--- src/rtl/multicycle_ctrl.sv ---
// multicycle_ctrl
//   Control FSM of the multicycle MIPS core. Walks each instruction through
//   IF/ID/EXE/MEM/WB and drives the PC, IR, register-file, ALU and data-memory
//   controls for the datapath.
// Ports
//   CLK, RST            clock (rising edge) and asynchronous active-high reset
//   opcode, funct, zero IR fields and ALU zero flag
//   PCWre, IRWre        PC / IR load enables
//   PCSrc               00 PC+4, 01 branch target, 10 jump target
//   RegWre, RegDst      register write enable; 00 rt, 01 rd, 10 $31
//   WrRegDSrc           00 ALU result, 01 memory data, 10 PC+4
//   ALUSrcB, ExtSel     0 rt / 1 immediate; 0 zero-extend / 1 sign-extend
//   ALUOp               000 add, 001 sub, 010 and, 011 or, 100 slt
//   mRD, mWR            data-memory read / write strobes
//   state               current state (debug)
module multicycle_ctrl #(
  parameter int OPW = 6,
  parameter int SW  = 3
) (
  input  logic           CLK,
  input  logic           RST,
  input  logic [OPW-1:0] opcode,
  input  logic [OPW-1:0] funct,
  input  logic           zero,
  output logic           PCWre,
  output logic           IRWre,
  output logic [1:0]     PCSrc,
  output logic           RegWre,
  output logic [1:0]     RegDst,
  output logic [1:0]     WrRegDSrc,
  output logic           ALUSrcB,
  output logic           ExtSel,
  output logic [2:0]     ALUOp,
  output logic           mRD,
  output logic           mWR,
  output logic [SW-1:0]  state
);

  typedef enum logic [SW-1:0] {
    S_IF   = 3'd0,
    S_ID   = 3'd1,
    S_EXE  = 3'd2,
    S_MEM  = 3'd3,
    S_WB   = 3'd4,
    S_HALT = 3'd7
  } state_t;

  localparam logic [OPW-1:0] OP_R    = 6'b000000;
  localparam logic [OPW-1:0] OP_ADDI = 6'b001000;
  localparam logic [OPW-1:0] OP_ORI  = 6'b001101;
  localparam logic [OPW-1:0] OP_LW   = 6'b100011;
  localparam logic [OPW-1:0] OP_SW   = 6'b101011;
  localparam logic [OPW-1:0] OP_BEQ  = 6'b000100;
  localparam logic [OPW-1:0] OP_BNE  = 6'b000101;
  localparam logic [OPW-1:0] OP_J    = 6'b000010;
  localparam logic [OPW-1:0] OP_JAL  = 6'b000011;
  localparam logic [OPW-1:0] OP_HALT = 6'b111111;

  localparam logic [2:0] ALU_ADD = 3'b000;
  localparam logic [2:0] ALU_SUB = 3'b001;
  localparam logic [2:0] ALU_AND = 3'b010;
  localparam logic [2:0] ALU_OR  = 3'b011;
  localparam logic [2:0] ALU_SLT = 3'b100;

  state_t state_q, state_d;

  always_ff @(posedge CLK or posedge RST) begin
    if (RST) state_q <= S_IF;
    else     state_q <= state_d;
  end

  assign state = state_q;

  always_comb begin
    state_d   = state_q;
    PCWre     = 1'b0;
    IRWre     = 1'b0;
    PCSrc     = 2'b00;
    RegWre    = 1'b0;
    RegDst    = 2'b00;
    WrRegDSrc = 2'b00;
    ALUSrcB   = 1'b0;
    ExtSel    = 1'b0;
    ALUOp     = ALU_ADD;
    mRD       = 1'b0;
    mWR       = 1'b0;

    // ALU/extender selects are driven through EXE, MEM and WB so the ALU
    // result stays stable while memory and write-back consume it.
    if (state_q == S_EXE || state_q == S_MEM || state_q == S_WB) begin
      case (opcode)
        OP_R: begin
          case (funct)
            6'b100010: ALUOp = ALU_SUB;
            6'b100100: ALUOp = ALU_AND;
            6'b100101: ALUOp = ALU_OR;
            6'b101010: ALUOp = ALU_SLT;
            default:   ALUOp = ALU_ADD;
          endcase
        end
        OP_ADDI, OP_LW, OP_SW: begin
          ALUOp   = ALU_ADD;
          ExtSel  = 1'b1;
          ALUSrcB = 1'b1;
        end
        OP_ORI: begin
          ALUOp   = ALU_OR;
          ALUSrcB = 1'b1;
        end
        OP_BEQ, OP_BNE: ALUOp = ALU_SUB;
        default: ;
      endcase
    end

    case (state_q)
      S_IF: begin
        IRWre   = 1'b1;
        state_d = S_ID;
      end
      S_ID: begin
        case (opcode)
          OP_R, OP_ADDI, OP_ORI, OP_LW, OP_SW, OP_BEQ, OP_BNE: state_d = S_EXE;
          OP_J: begin
            PCWre   = 1'b1;
            PCSrc   = 2'b10;
            state_d = S_IF;
          end
          OP_JAL: begin
            PCWre     = 1'b1;
            PCSrc     = 2'b10;
            RegWre    = 1'b1;
            RegDst    = 2'b10;
            WrRegDSrc = 2'b10;
            state_d   = S_IF;
          end
          OP_HALT: state_d = S_HALT;
          default: begin
            // Unrecognised opcode retires as a NOP.
            PCWre   = 1'b1;
            state_d = S_IF;
          end
        endcase
      end
      S_EXE: begin
        case (opcode)
          OP_BEQ: begin
            PCWre   = 1'b1;
            PCSrc   = zero ? 2'b01 : 2'b00;
            state_d = S_IF;
          end
          OP_BNE: begin
            PCWre   = 1'b1;
            PCSrc   = zero ? 2'b00 : 2'b01;
            state_d = S_IF;
          end
          OP_LW, OP_SW:          state_d = S_MEM;
          OP_R, OP_ADDI, OP_ORI: state_d = S_WB;
          default:               state_d = S_IF;
        endcase
      end
      S_MEM: begin
        case (opcode)
          OP_LW: begin
            mRD     = 1'b1;
            state_d = S_WB;
          end
          OP_SW: begin
            mWR     = 1'b1;
            PCWre   = 1'b1;
            state_d = S_IF;
          end
          default: state_d = S_IF;
        endcase
      end
      S_WB: begin
        case (opcode)
          OP_R: begin
            RegWre = 1'b1;
            PCWre  = 1'b1;
            RegDst = 2'b01;
          end
          OP_ADDI, OP_ORI: begin
            RegWre = 1'b1;
            PCWre  = 1'b1;
          end
          OP_LW: begin
            RegWre    = 1'b1;
            PCWre     = 1'b1;
            WrRegDSrc = 2'b01;
          end
          default: ;
        endcase
        state_d = S_IF;
      end
      S_HALT: state_d = S_HALT;
      default: state_d = S_IF;
    endcase

    // Reset must block every enable immediately, even mid-cycle.
    if (RST) begin
      PCWre     = 1'b0;
      IRWre     = 1'b0;
      PCSrc     = 2'b00;
      RegWre    = 1'b0;
      RegDst    = 2'b00;
      WrRegDSrc = 2'b00;
      ALUSrcB   = 1'b0;
      ExtSel    = 1'b0;
      ALUOp     = ALU_ADD;
      mRD       = 1'b0;
      mWR       = 1'b0;
    end
  end

endmodule

--- config.mk ---
export PLATFORM = asap7
export DESIGN_NAME = multicycle_ctrl
export DESIGN_NICKNAME = d
export VERILOG_FILES = /design/src/rtl/multicycle_ctrl.sv
export SDC_FILE = /design/constraint.sdc
export NUM_CORES = 1
export LEC_CHECK = 0
export ABC_AREA = 1
export BUFFER_PORTS_ARGS = -buffer_cell BUFx2_ASAP7_75t_R
export CAP_MARGIN = 20
export CORE_ASPECT_RATIO = 0.9
export CORE_MARGIN = 0.5
export CORE_UTILIZATION = 50
export CORNER = TC
export DETAILED_ROUTE_END_ITERATION = 7
export GPL_TIMING_DRIVEN = 0
export HOLD_SLACK_MARGIN = 12.0
export PLACE_DENSITY = 0.9
export SLEW_MARGIN = 20
export SYNTH_ARGS = -nofsm -noshare
export SYNTH_HDL_FRONTEND = slang
export SYNTH_SLANG_ARGS = --single-unit
--- constraint.sdc ---
# times in ps, capacitances in fF
create_clock -name CLK -period 280 [get_ports CLK]
set_clock_uncertainty 15 [all_clocks]
set_input_delay 14 -clock CLK [delete_from_list [all_inputs] [get_ports CLK]]
set_output_delay 14 -clock CLK [all_outputs]
set_load 5 [all_outputs]
--- asap7_excerpts/config.mk ---
# Some lines of asap7/config.mk
# The design's config.mk overrides what is set with ?=.
export DONT_USE_CELLS          = *x1p*_ASAP7* *xp*_ASAP7*
export DONT_USE_CELLS          += SDF* ICG*
export IO_PLACER_H             ?= M4
export IO_PLACER_V             ?= M5
export MIN_ROUTING_LAYER       ?= M2
export MIN_CLK_ROUTING_LAYER   ?= M4
export MAX_ROUTING_LAYER       ?= M7
--- asap7_excerpts/tech.lef ---
# Some lines of asap7/lef/asap7_tech_1x_201209.lef
LAYER M2
  TYPE ROUTING ;
  DIRECTION HORIZONTAL ;
  WIDTH 0.018 ;
  PITCH 0.045 0.036 ;
END M2
LAYER M3
  TYPE ROUTING ;
  DIRECTION VERTICAL ;
  PITCH 0.036 ;
  WIDTH 0.018 ;
END M3
LAYER M4
  TYPE ROUTING ;
  DIRECTION HORIZONTAL ;
  PITCH 0.048 ;
  WIDTH 0.024 ;
END M4
LAYER M5
  TYPE ROUTING ;
  DIRECTION VERTICAL ;
  PITCH 0.048 ;
  WIDTH 0.024 ;
END M5
LAYER M6
  TYPE ROUTING ;
  DIRECTION HORIZONTAL ;
  PITCH 0.064 ;
  WIDTH 0.032 ;
END M6
LAYER M7
  TYPE ROUTING ;
  DIRECTION VERTICAL ;
  PITCH 0.064 ;
  WIDTH 0.032 ;
  TYPE ROUTING ;
  DIRECTION VERTICAL ;
END M7
# Some lines of asap7/lef/asap7sc7p5t_28_R_1x_220121a.lef
SITE asap7sc7p5t
  CLASS CORE ;
  SIZE 0.054 BY 0.270 ;
END asap7sc7p5t
--- asap7_excerpts/setRC.tcl ---
# Some lines of asap7/setRC.tcl
# kohm/um and fF/um, for estimates until the routed wires are extracted.
set_layer_rc -layer M2 -resistance 4.62311E-02 -capacitance 1.84542E-01
set_layer_rc -layer M3 -resistance 3.63251E-02 -capacitance 1.53955E-01
set_layer_rc -layer M4 -resistance 2.03083E-02 -capacitance 1.89434E-01
set_layer_rc -layer M5 -resistance 1.93005E-02 -capacitance 1.71593E-01
set_layer_rc -layer M6 -resistance 1.18619E-02 -capacitance 1.76146E-01
set_layer_rc -layer M7 -resistance 1.25311E-02 -capacitance 1.47030E-01
set_wire_rc -signal -resistance 3.23151E-02 -capacitance 1.73323E-01
set_wire_rc -clock -resistance 5.13971E-02 -capacitance 1.44549E-01
--- asap7_excerpts/cells.lib ---
/* Parts of the Liberty data used for synthesis and timing (excerpt, values as in the source).
   Cells: for some kinds of gate, the type with the most total area after synthesis (run 1). It also
   covers part of the worst setup path after layout (run 1). Some of that path's arcs have their
   delay table, in full. Further tables are examples, with their first few index points only. All
   files have the units and conditions of the first. Everything else is left out. */
/* asap7/lib/NLDM/asap7sc7p5t_AO_RVT_TT_nldm_211120.lib.gz */
library (asap7sc7p5t_AO_RVT_TT_nldm_211120) {
  delay_model : table_lookup;
  capacitive_load_unit (1,ff);
  leakage_power_unit : "1pW";
  time_unit : "1ps";
  voltage_unit : "1V";
  nom_temperature : 25;
  nom_voltage : 0.7;
  operating_conditions (PVT_0P7V_25C) {
    process : 1;
    temperature : 25;
    voltage : 0.7;
  }
  cell (AOI21x1_ASAP7_75t_R) {
    area : 0.11664;
    leakage_power () {
      value : 126.959;
    }
    pin (Y) {
      direction : output;
      function : "(!A1 * !B) + (!A2 * !B)";
    }
    pin (A1) {
      direction : input;
      capacitance : 1.11252;
    }
    pin (A2) {
      direction : input;
      capacitance : 0.963289;
    }
    pin (B) {
      direction : input;
      capacitance : 1.13437;
    }
  }
}
/* asap7/lib/NLDM/asap7sc7p5t_INVBUF_RVT_TT_nldm_220122.lib.gz */
library (asap7sc7p5t_INVBUF_RVT_TT_nldm_211120) {
  lu_table_template (delay_template_7x7_x1) {
    variable_1 : input_net_transition;
    variable_2 : total_output_net_capacitance;
  }
  cell (BUFx3_ASAP7_75t_R) {
    area : 0.08748;
    pin (Y) {
      direction : output;
      function : "A";
      timing () {
        related_pin : "A";
        timing_sense : positive_unate;
        timing_type : combinational;
        cell_fall (delay_template_7x7_x1) {
          index_1 ("5, 10, 20, 40, 80, 160, 320");
          index_2 ("1.44, 2.88, 5.76, 11.52, 23.04, 46.08, 92.16");
          values ( \
            "16.6395, 18.8667, 22.6254, 29.2754, 41.9648, 67.0208, 116.975", \
            "18.3329, 20.5664, 24.3236, 30.9962, 43.6936, 68.7655, 118.733", \
            "22.0225, 24.2364, 27.9728, 34.4761, 47.1618, 72.2073, 122.171", \
            "28.2286, 30.5576, 34.4179, 41.1153, 53.6814, 78.6843, 128.637", \
            "36.802, 39.3076, 43.3931, 50.3196, 63.009, 88.0221, 137.98", \
            "48.5232, 51.374, 55.7983, 62.9923, 75.8811, 100.929, 150.946", \
            "64.3952, 67.6884, 72.6856, 80.5673, 93.6845, 118.575, 168.232" \
          );
        }
      }
    }
    pin (A) {
      direction : input;
      capacitance : 0.62959;
    }
  }
  cell (INVx2_ASAP7_75t_R) {
    area : 0.05832;
    leakage_power () {
      value : 102.318;
    }
    pin (Y) {
      direction : output;
      function : "!A";
      timing () {
        related_pin : "A";
        timing_sense : negative_unate;
        timing_type : combinational;
        cell_fall (delay_template_7x7_x1) {
          index_1 ("5, 10, 20, 40, 80, 160, 320");
          index_2 ("1.44, 2.88, 5.76, 11.52, 23.04, 46.08, 92.16");
          values ( \
            "5.72438, 8.12161, 12.8499, 22.1735, 40.862, 78.2716, 153.012", \
            "7.30973, 9.83937, 14.5092, 23.8839, 42.5137, 79.938, 154.639", \
            "9.59509, 12.9774, 18.1067, 27.4291, 46.1422, 83.5147, 158.124", \
            "12.5998, 17.2747, 24.2315, 34.7631, 53.3924, 90.5851, 165.239", \
            "16.4394, 22.9061, 32.6405, 46.77, 67.9027, 104.956, 179.416", \
            "21.1929, 30.1373, 43.4081, 62.7872, 91.71, 134.283, 208.809", \
            "26.7563, 38.9331, 57.5861, 84.5454, 124.127, 182.486, 267.653" \
          );
        }
      }
    }
    pin (A) {
      direction : input;
      capacitance : 1.19281;
    }
  }
}
/* asap7/lib/NLDM/asap7sc7p5t_SEQ_RVT_TT_nldm_220123.lib */
library (asap7sc7p5t_SEQ_RVT_TT_nldm_220123) {
  lu_table_template (delay_template_7x7) {
    variable_1 : input_net_transition;
    variable_2 : total_output_net_capacitance;
  }
  power_lut_template (passive_power_template_7x1) {
    variable_1 : input_transition_time;
  }
  cell (DFFASRHQNx1_ASAP7_75t_R) {
    area : 0.37908;
    leakage_power () {
      value : 288.555;
    }
    pin (QN) {
      direction : output;
      function : "IQN";
      timing () {
        related_pin : "CLK";
        timing_sense : non_unate;
        timing_type : rising_edge;
        cell_fall (delay_template_7x7) {
          index_1 ("5, 10, 20, 40, 80, 160, 320");
          index_2 ("0.72, 1.44, 2.88, 5.76, 11.52, 23.04, 46.08");
          values ( \
            "52.3163, 58.133, 67.2161, 80.6453, 102.26, 141.037, 216.121", \
            "54.0278, 59.8579, 68.9454, 82.3745, 103.994, 142.767, 217.848", \
            "57.3852, 63.2169, 72.3062, 85.7377, 107.359, 146.133, 221.215", \
            "63.0432, 68.8819, 77.9739, 91.4094, 113.046, 151.79, 226.828", \
            "71.2421, 77.1001, 86.1947, 99.6339, 121.274, 160.028, 235.072", \
            "82.509, 88.3227, 97.4044, 110.844, 132.466, 171.227, 246.26", \
            "97.6352, 103.419, 112.47, 125.896, 147.549, 186.348, 261.403" \
          );
        }
      }
    }
    pin (CLK) {
      direction : input;
      capacitance : 0.462899;
      internal_power () {
        when : "(!D * !RESETN * !SETN * !QN)";
        rise_power (passive_power_template_7x1) {
          index_1 ("5, 10, 20");
          values ( \
            "0.267014, 0.264108, 0.259228" \
          );
        }
      }
    }
    pin (D) {
      direction : input;
      capacitance : 0.561679;
    }
    pin (RESETN) {
      direction : input;
      capacitance : 0.73979;
    }
    pin (SETN) {
      direction : input;
      capacitance : 1.07945;
    }
    ff (IQN,IQNN) {
      clear : "!SETN";
      clocked_on : "CLK";
      next_state : "!D";
      preset : "!RESETN";
    }
  }
}
/* asap7/lib/NLDM/asap7sc7p5t_SIMPLE_RVT_TT_nldm_211120.lib.gz */
library (asap7sc7p5t_SIMPLE_RVT_TT_nldm_211120) {
  power_lut_template (power_template_7x7_x1) {
    variable_1 : input_transition_time;
    variable_2 : total_output_net_capacitance;
  }
  cell (NAND2x1_ASAP7_75t_R) {
    area : 0.08748;
    leakage_power () {
      value : 91.2355;
    }
    pin (Y) {
      direction : output;
      function : "(!A) + (!B)";
    }
    pin (A) {
      direction : input;
      capacitance : 0.990183;
    }
    pin (B) {
      direction : input;
      capacitance : 0.990331;
    }
  }
  cell (NOR2x1_ASAP7_75t_R) {
    area : 0.08748;
    leakage_power () {
      value : 82.0628;
    }
    pin (Y) {
      direction : output;
      function : "(!A * !B)";
      internal_power () {
        related_pin : "B";
        rise_power (power_template_7x7_x1) {
          index_1 ("5, 10, 20");
          index_2 ("0.72, 1.44");
          values ( \
            "0.228081, 0.232551", \
            "0.22085, 0.227728", \
            "0.215885, 0.21955" \
          );
        }
      }
    }
    pin (A) {
      direction : input;
      capacitance : 1.00136;
    }
    pin (B) {
      direction : input;
      capacitance : 1.01718;
    }
  }
}
**Cells and area after synthesis (run 1), for the excerpt's cell types**

Cells by type:

| cell type | number | area (sq um) |
|---|---|---|
| NOR2x1 | 18 | 1.575 |
| DFFASRHQNx1 | 3 | 1.137 |
| AOI21x1 | 8 | 0.933 |
| NAND2x1 | 9 | 0.787 |
| INVx2 | 9 | 0.525 |
| types not in the excerpt (22) | 61 | 6.357 |
| all cells | 108 | 11.314 |

**Worst setup path after layout (run 1), arc by arc**

With extracted wires. A load is pins plus wire; the timer also models wire resistance, so a delay can differ from the table's value at that load.

- Path type: reg-to-output
- Launch clock arrival: 34.0 ps

Arc by arc:

| cell type | arc | edges | input wire delay (ps) | input slew (ps) | output load (fF) | arc delay (ps) | arrival at the output (ps) |
|---|---|---|---|---|---|---|---|
| DFFASRHQNx1 | CLK->QN | rise->fall | 0.0 | 10.4 | 4.37 | 75.8 | 109.8 |
| BUFx3 | A->Y | fall->fall | 0.3 | 50.1 | 1.68 | 30.8 | 140.9 |
| AND3x4 | B->Y | fall->fall | 0.1 | 10.1 | 2.35 | 26.6 | 167.6 |
| AND3x4 | A->Y | fall->fall | 0.3 | 11.1 | 2.82 | 25.4 | 193.2 |
| NAND2x2 | B->Y | fall->rise | 0.4 | 12.0 | 3.26 | 14.7 | 208.4 |
| INVx2 | A->Y | rise->fall | 0.2 | 26.1 | 1.45 | 10.5 | 219.0 |
| BUFx3 | A->Y | fall->fall | 0.1 | 11.1 | 1.32 | 18.5 | 237.6 |
| BUFx6f | A->Y | fall->fall | 0.1 | 7.8 | 5.28 | 18.5 | 256.3 |

- Arrival time: 256.7 ps
- Data required time: 251.0 ps
- Setup slack: -5.7 ps

==> results of run 1 <==
==> routing by layer <==
metal | up-vias | track usage | share of wire
M5 | 0 | 0.0210 | 0.038
M6 | 0 | 0 | 0
M7 | - | 0 | 0
M2 | 525 | 0.189 | 0.32
M1 | 428 | - | -
M4 | 19 | 0.0196 | 0.081
M3 | 63 | 0.230 | 0.55
==> power by group through the flow <==
stage	clock network [mW]	logic, mW	registers (mW)
after floorplan	0	0.0432	0.0183
after global placement	0	0.0564	0.0186
after detailed placement	0	0.0574	0.0188
after CTS	0.0208	0.0668	0.0180
after global routing	0.0215	0.0743	0.0167
final	0.0207	0.0719	0.0165
==> kinds of logic after synthesis <==
logic type | count (synthesis) | synth area share
AND/OR/NAND/NOR | 60 | 0.582
buffers and inverters | 24 | 0.125
AO/OA/AOI/OAI | 20 | 0.188
flip-flops | 3 | 0.101
other | 1 | 0.00387
==> cell type report <==
| cell class | instances | area (um^2) |
|---|---|---|
| clock buffer | 4 | 0.292 |
| tap | 32 | 0.933 |
| fill | 114 | 5.21 |
| inverter | 21 | 1.12 |
| sequential | 3 | 1.14 |
| buffer | 3 | 0.350 |
| tie | 3 | 0.131 |
| timing repair buffer | 40 | 3.38 |
| multi-input combinational | 80 | 8.91 |
==> worst min-delay path, cell delays in order <==
cell	delay, ps
BUFx2	15
BUFx2	20
BUFx2	20
INVx2	13
BUFx2	24
==> final timing paths <==
check                      slack (ps)  startpoint           end
setup reg to reg                   52    state[2]      state[0]
setup / recovery                   -6    state[2]  WrRegDSrc[1]
max in group asynchronous         197         RST      state[1]
hold reg to reg                    91    state[0]      state[0]
min in group CLK                   33   opcode[2]      state[1]
hold / removal                     30         RST      state[2]
==> cell usage in the layout (no fill, tap or decap) <==
cell	synthesis	routed
INVx3	1	1
OA21x2	1	1
TIEHIx1	1	3
INVx2	9	12
INVx1	11	8
AOI21x1	8	8
AO21x1	6	5
BUFx4f	1	1
NAND2x1	9	8
NAND3x2	1	1
OR2x6	1	1
AND3x1	4	3
BUFx2	1	28
OAI21x1	4	4
OR3x1	6	6
AO21x2	1	2
AND4x1	3	3
BUFx3	0	13
BUFx6f	1	5
NOR3x2	1	1
AND2x2	4	4
DFFASRHQNx1	3	3
NOR2x1	18	18
OR4x1	1	1
NAND3x1	2	2
NAND2x2	4	5
AND3x4	1	2
NOR2x2	5	5
==> timing repair <==
item / 4_1_cts / 5_1_grt
pin swaps: 6 / 6
hold buffers: 3 / 0
gates cloned: 0 / 0
setup buffers: 4 / 2
endpoints found under the hold margin: 3 / 0
setup endpoints to repair: 8 / 11
gates resized for setup: 18 / 5
==> per-stage QoR <==
step / worst slack (ps) / power (mW)
3_5_place_dp: 16.5 / 0.0762
3_3_place_gp: 20.2 / 0.0750
5_1_grt: -13.1 / 0.112
6_report: -5.74 / 0.109
2_1_floorplan: 3.00 / 0.0615
4_1_cts: -11.5 / 0.106
==> results_dict.tcl, run 1 <==
set metrics [dict create \
    status "finished with violations" \
    violations "setup timing" \
    post_drt_wl_per_cell_um 1.27 \
    rows 16 \
    relSlewSlack 0.831 \
    numPortBuffers 31 \
    ys_seq_area_frac 0.101 \
    fin_crit_ps 286 \
    switchingPower_uw 50.2 \
    drt_iter0_drc 10 \
    start_kind "flip-flop" \
    finalSetupTns_ps -18.8 \
    die_h_um 5.51 \
    htreeDepth 1 \
    wl_m4_um 19 \
    cp.depth 7 \
    cellPowerDensity_nw_per_um2 6710 \
    stdcell_count 186 \
    yosysTopAreaCell "NOR2x1" \
    grt_max_degree 8 \
    vias_per_cell 5.56 \
    synth.avg_cell_area_um2 0.105 \
    ir_worst_vdd_v 0.00489 \
    clk_path_buf_depth 2 \
    clk_pin_slew_worst_paths_ps 10 \
    die-area_um2 33.2 \
    cap_viol_max_count 0 \
    ios 34 \
    clkSinkCount 3 \
    critPathSlowestCell "DFFASRHQNx1" \
    worstPathMaxFanout 5 \
    drtPass1Iterations 2 \
    cp.arrival_ps 257 \
    coreArea_um2 21.5 \
    path_buf_inv 4 \
    hold_violations 0 \
    dp.cells 173 \
    synthCells 108 \
    fin_crit_sh 1.02 \
    critPathCaptureType "output pin" \
    wl_um 236 \
    grt_pass1_vias 1025 \
    crit_type "reg2out" \
    clk_latency_ps 34 \
    synth_common_cells "NOR2x1, INVx1, INVx2, NAND2x1, AOI21x1" \
    numCtsBuffers 3 \
    whs_ps 30.4 \
    grt_use_total 0.0964 \
    synth-main-ff-cell "DFFASRHQNx1" \
    ff2ff_path_depth 5 \
    cts_root_buffer "BUFx2" \
    hp-class "in2async" \
    fin_nets 170 \
    initial_utilization 0.527 \
    num_vias 1035 \
    synth.most_common_cell "NOR2x1" \
    rsz0062_at_grt "true" \
    hpwl_um 201 \
    maxSlewViolCount 0 \
    dpl_cell_area_um2 14.6 \
    clkPwrFrac 0.190 \
    dr_wl_m3_um 130 \
    yosysWarnings 1 \
    area_growth_pct 43.7 \
    wl_m2_um 76 \
    ys_types 27 \
    p_int_uw 58.9 \
    grt_overflow 0 \
    drive_gt1_frac 0.532 \
    synth_area_leaders "NOR2x1, DFFASRHQNx1, AOI21x1" \
    combPwrFrac 0.659 \
    crit_path_max_incr_delay_ps 76 \
    grt_pass1_wl_um 406 \
    largest_reg_flops 3 \
    tightestPinTransition_ps 54.2 \
    seq_power_share 0.151 \
    setup_viol 4 \
    gp_congestion 0.504 \
    synth_top_cell_area_share 0.139 \
    async_reset_ff_frac 1.00 \
    die-width_um 6.01 \
    fin_area_um2 16.3 \
    max_freq_ghz 3.50 \
    synth_area_um2 11.3 \
    critPathTopFamily "buffers and inverters" \
    p_sw_frac 0.460 \
    cp.required_ps 251 \
    drc 0 \
    fin_util 0.757 \
    ys_seq_elements 3 \
    postLayoutSetupSlackWorst_ps -5.74 \
    num_antenna_cells 0 \
    path_cells "BUFx3 -> AND3x4 -> AND3x4 -> NAND2x2 -> INVx2 -> BUFx3 -> BUFx6f" \
    cts_tree "done" \
    power_leakage_nw 16.1 \
    final_antenna_net_count 0 \
]
Power figures use the tool's default switching activity.
==> run 2, diff against run 1 <==
--- a/config.mk
+++ b/config.mk
@@ -16,6 +16,7 @@
 export GPL_TIMING_DRIVEN = 0
 export HOLD_SLACK_MARGIN = 12.0
 export PLACE_DENSITY = 0.9
+export RECOVER_POWER = 100
 export SLEW_MARGIN = 20
 export SYNTH_ARGS = -nofsm -noshare
 export SYNTH_HDL_FRONTEND = slang
==> results_dict.tcl, run 2 (synthesized netlist as in run 1, its figures left out) <==
set metrics [dict create \
    status "finished with violations" \
    violations "setup timing" \
    clk_latency_ps 34 \
    critPathSlowestCell "DFFASRHQNx1" \
    cp.required_ps 251 \
    drt_iter0_drc 10 \
    fin_nets 170 \
    rsz0062_at_grt "true" \
    numCtsBuffers 3 \
    layout_commonest_cell "BUFx2" \
    ir_worst_vdd_v 0.00489 \
    ff2ff_setup_slack_ps 52 \
    worstPathMaxFanout 5 \
    fin_crit_ps 286 \
    hold_depth 5 \
    max_freq_ghz 3.50 \
    vias_per_cell 5.56 \
    switchingPower_uw 50.1 \
    combPwrFrac 0.659 \
    finalSetupTns_ps -19.1 \
    p_sw_frac 0.460 \
    stdcell_count 186 \
    num_vias 1035 \
    ff2ff_path_depth 5 \
    reg2reg_from "state[2]" \
    most-common-layout-cells "BUFx2, NOR2x1, BUFx3" \
    largest_reg_flops 3 \
    clk_path_buf_depth 2 \
    gp_congestion 0.504 \
    wl_um 236 \
    crit_path_max_incr_delay_ps 76 \
    regArea_um2 1.14 \
    power_leakage_nw 16.1 \
    cp.depth 7 \
    coreArea_um2 21.5 \
    htreeDepth 1 \
    multi_input_area_um2 8.91 \
    cap_viol_max_count 0 \
    rows 16 \
    postLayoutSetupSlackWorst_ps -5.74 \
    hold_violations 0 \
    drive_gt1_frac 0.526 \
    seq_power_share 0.151 \
    clkPwrFrac 0.190 \
    numPortBuffers 31 \
    relSlewSlack 0.831 \
    maxSlewViolCount 0 \
    ios 34 \
    grt_use_total 0.0964 \
    critPathCaptureType "output pin" \
    cp-startpoint "state[2]" \
    cts_tree "done" \
    initial_utilization 0.527 \
    start_kind "flip-flop" \
    crit_path_end "WrRegDSrc[1]" \
    cts_root_buffer "BUFx2" \
    dp.cells 173 \
    hp-class "in2reg" \
    critPathTopFamily "buffers and inverters" \
    die_h_um 5.51 \
    clk_pin_slew_worst_paths_ps 10 \
    final_antenna_net_count 0 \
    grt_overflow 0 \
    cp.arrival_ps 257 \
    rr_endpoint "state[0]" \
    drtPass1Iterations 2 \
    cellPowerDensity_nw_per_um2 6710 \
    hpwl_um 201 \
    grt_pass1_vias 1025 \
    crit_type "reg2out" \
    p_int_uw 58.9 \
    grt_max_degree 8 \
    num_antenna_cells 0 \
    die-area_um2 33.2 \
    path_buf_inv 4 \
    clkSinkCount 3 \
    drc 0 \
    area_growth_pct 43.6 \
    grt_pass1_wl_um 406 \
    post_drt_wl_per_cell_um 1.27 \
    num-fill-cells 113 \
    fin_crit_sh 1.02 \
    path_cells "BUFx3 -> AND3x4 -> AND3x4 -> NAND2x2 -> INVx2 -> BUFx3 -> BUFx6f" \
    tightestPinTransition_ps 54.2 \
    die-width_um 6.01 \
    setup_viol 4 \
]
## run 2: how the worst min path moves through the flow
stage / startpoint / end / slack (ps)
after floorplan: RST / state[0] / -15
after global placement: RST / state[1] / 11
after detailed placement: RST / state[2] / 11
after CTS: RST / state[2] / 31
after global routing: opcode[2] / state[1] / 35
final: opcode[2] / state[1] / 33
## run 2: tightest hold or removal path, delay by kind of cell
family | cells | cell delay (ps)
simple gates | 3 | 44
compound gates | 1 | 20
buf+inv | 1 | 15
## run 2: per-stage QoR
| step | worst slack, ps | instance area (um^2) | hold slack (ps) | power, mW | utilization |
|---|---|---|---|---|---|
| 2_1_floorplan | 3.00 | 11.4 | -14.7 | 0.0615 | - |
| 3_3_place_gp | 20.2 | 14.6 | 10.7 | 0.0750 | 0.681 |
| 3_5_place_dp | 16.5 | 14.6 | 11.3 | 0.0762 | 0.681 |
| 4_1_cts | -11.5 | 16.0 | 30.7 | 0.106 | 0.745 |
| 5_1_grt | -13.1 | 16.2 | 35.4 | 0.112 | 0.757 |
| 6_report | -5.74 | 16.2 | 33.4 | 0.109 | 0.757 |
## run 2: layout make-up
cell class,instances,share of cell area
buffer,3,0.0215
clock buffer,4,0.0180
inverter,21,0.0682
multi-input combinational,80,0.548
sequential,3,0.0700
tap,32,0.0575
tie,3,0.00808
timing repair buffer,40,0.208
## run 2: power by group through the flow
stage	combinational [mW]	clock (mW)	sequential, mW
6_report	0.0718	0.0207	0.0165
5_1_grt	0.0742	0.0215	0.0167
4_1_cts	0.0668	0.0208	0.0180
3_5_place_dp	0.0574	0	0.0188
3_3_place_gp	0.0564	0	0.0186
2_1_floorplan	0.0432	0	0.0183
## run 2: routing by layer
layer	wire length (um)	track usage	vias up
M5	9	0.0210	0
M4	19	0.0196	19
M6	0	0	0
M1	-	-	428
M2	76	0.189	525
M7	0	0	-
M3	130	0.230	63
## run 2: timing repair
| action | 4_1_cts | 5_1_grt |
|---|---|---|
| hold buffers | 3 | 0 |
| setup endpoints to repair | 8 | 11 |
| gates resized for setup | 18 | 5 |
| gates cloned | 0 | 0 |
| pin swaps | 6 | 6 |
| endpoints found under the hold margin | 3 | 0 |
| setup buffers | 4 | 2 |
==> run 3, diff against run 2 <==
--- a/config.mk
+++ b/config.mk
@@ -8,9 +8,11 @@
 export ABC_AREA = 1
 export BUFFER_PORTS_ARGS = -buffer_cell BUFx2_ASAP7_75t_R
 export CAP_MARGIN = 20
+export CELL_PAD_IN_SITES_DETAIL_PLACEMENT = 0
+export CELL_PAD_IN_SITES_GLOBAL_PLACEMENT = 1
 export CORE_ASPECT_RATIO = 0.9
 export CORE_MARGIN = 0.5
-export CORE_UTILIZATION = 50
+export CORE_UTILIZATION = 36
 export CORNER = TC
 export DETAILED_ROUTE_END_ITERATION = 7
 export GPL_TIMING_DRIVEN = 0
==> results_dict.tcl, run 3 (synthesized netlist as in run 1, its figures left out) <==
set metrics [dict create \
    critPathTopFamily "flip-flops" \
    clk_latency_ps 34 \
    cap_viol_max_count 0 \
    grt_pass1_vias 1066 \
    fin_nets 175 \
    drtPass1Iterations 2 \
    post_drt_wl_per_cell_um 1.13 \
    post-place-ws_ps 18.6 \
    crit_path_max_incr_delay_ps 76 \
    violations "setup timing" \
    power_leakage_nw 16.8 \
    maxSlewViolCount 0 \
    fin_crit_ps 290 \
    gp_congestion 0.505 \
    relSlewSlack 0.819 \
    grt_use_total 0.0639 \
    largest_reg_flops 3 \
    vias_per_cell 5.20 \
    ios 34 \
    tightestPinTransition_ps 57.9 \
    wl_um 223 \
    worstPathMaxFanout 5 \
    ir_worst_vdd_v 0.00597 \
    cts_root_buffer "BUFx2" \
    ff2ff_path_depth 6 \
    path_buf_inv 2 \
    dp.cells 179 \
    setup_viol 7 \
    hold_violations 0 \
    cp.depth 5 \
    cp.required_ps 251 \
    path_cells "BUFx3 -> AND4x1 -> AO21x2 -> AND4x1 -> BUFx3" \
    die_h_um 6.32 \
    num-fill-cells 167 \
    cts_tree "done" \
    clk_pin_slew_worst_paths_ps 9 \
    htreeDepth 1 \
    cellPowerDensity_nw_per_um2 6730 \
    critPathSlowestCell "DFFASRHQNx1" \
    clk_path_buf_depth 2 \
    status "finished with violations" \
    numCtsBuffers 3 \
    cp.arrival_ps 261 \
    wl_m2_um 85 \
    fin_crit_sh 1.04 \
    hpwl_um 187 \
    max_freq_ghz 3.45 \
    grt_max_degree 8 \
    clkSinkCount 3 \
    drc 0 \
    crit_type "reg2out" \
    wl_m4_um 15 \
    drt_iter0_drc 20 \
    grt_overflow 0 \
    numPortBuffers 31 \
    power_uw 113 \
    die-area_um2 43.7 \
    layout_commonest_cell "BUFx2" \
    dr_wl_m3_um 112 \
    rsz0062_at_grt "true" \
    hp-class "in2async" \
    critPathCaptureType "output pin" \
    start_kind "flip-flop" \
    num_antenna_cells 0 \
    top_layer "M5" \
    area_growth_pct 48.6 \
    postLayoutSetupSlackWorst_ps -9.89 \
    drive_gt1_frac 0.541 \
    most-common-layout-cells "BUFx2, BUFx3, NOR2x1" \
    final_antenna_net_count 0 \
    stdcell_count 197 \
    die-width_um 6.91 \
    num_vias 1025 \
    rows 19 \
    initial_utilization 0.378 \
    coreArea_um2 29.9 \
    grt_pass1_wl_um 381 \
]
## run 3: changes by cell type in the layout (fill, tap and decap cells not counted)
cell    previous run  this run
BUFx6f             5         4
BUFx2             28        27
BUFx3             13        20
## run 3: repair_timing
action	in CTS	in global routing
hold buffers	3	0
setup endpoints to repair	8	12
gates cloned	0	0
hold endpoints to repair	3	0
resized for setup	17	6
pin swaps	6	3
setup buffers	6	5
## run 3: metrics by stage
stage | utilization | cell area, um^2 | TNS (ps) | hold slack [ps]
2_1_floorplan | - | 11.4 | 0 | -14.7
3_3_place_gp | 0.494 | 14.8 | 0 | 11.4
3_5_place_dp | 0.494 | 14.8 | 0 | 11.5
4_1_cts | 0.542 | 16.2 | -29.7 | 32.1
5_1_grt | 0.562 | 16.8 | -97.9 | 32.4
6_report | 0.562 | 16.8 | -41.2 | 31.9
## run 3: metal layers
layer  up-vias  GRT usage
M7           -          0
M6           0          0
M5           0     0.0148
M4          21     0.0161
M3          49      0.141
M2         517      0.136
M1         438          -
## run 3: path summary, 6_finish.rpt
check,startpoint,endpoint,slack [ps]
setup / recovery,state[1],ALUOp[2],-10
setup reg to reg,state[1],state[2],40
min in group CLK,opcode[2],state[1],32
max in group asynchronous,RST,state[2],196
hold reg to reg,state[2],state[1],98
hold / removal,RST,state[0],32
## run 3: worst reg2reg max path: cells and delay by family, from the launching register on
family / cells / stage delay (ps)
AO/OA/AOI/OAI: 1 / 19
buffers and inverters: 3 / 67
flip-flops: 1 / 77
AND/OR/NAND/NOR: 2 / 54
## run 3: final cells by class
cell class	count	area (um^2)	share of cell area
multi-input combinational	80	8.91	0.530
timing repair buffer	45	3.78	0.225
sequential	3	1.14	0.0676
inverter	21	1.11	0.0659
tap	38	1.11	0.0659
buffer	3	0.350	0.0208
clock buffer	4	0.292	0.0173
tie	3	0.131	0.00781
## run 3: power by group
part	total [mW]	internal [mW]	switching [mW]
registers	0.0185	0.0133	0.00512
clock network	0.0204	0.0142	0.00623
logic	0.0743	0.0358	0.0385
total	0.113	0.0634	0.0498
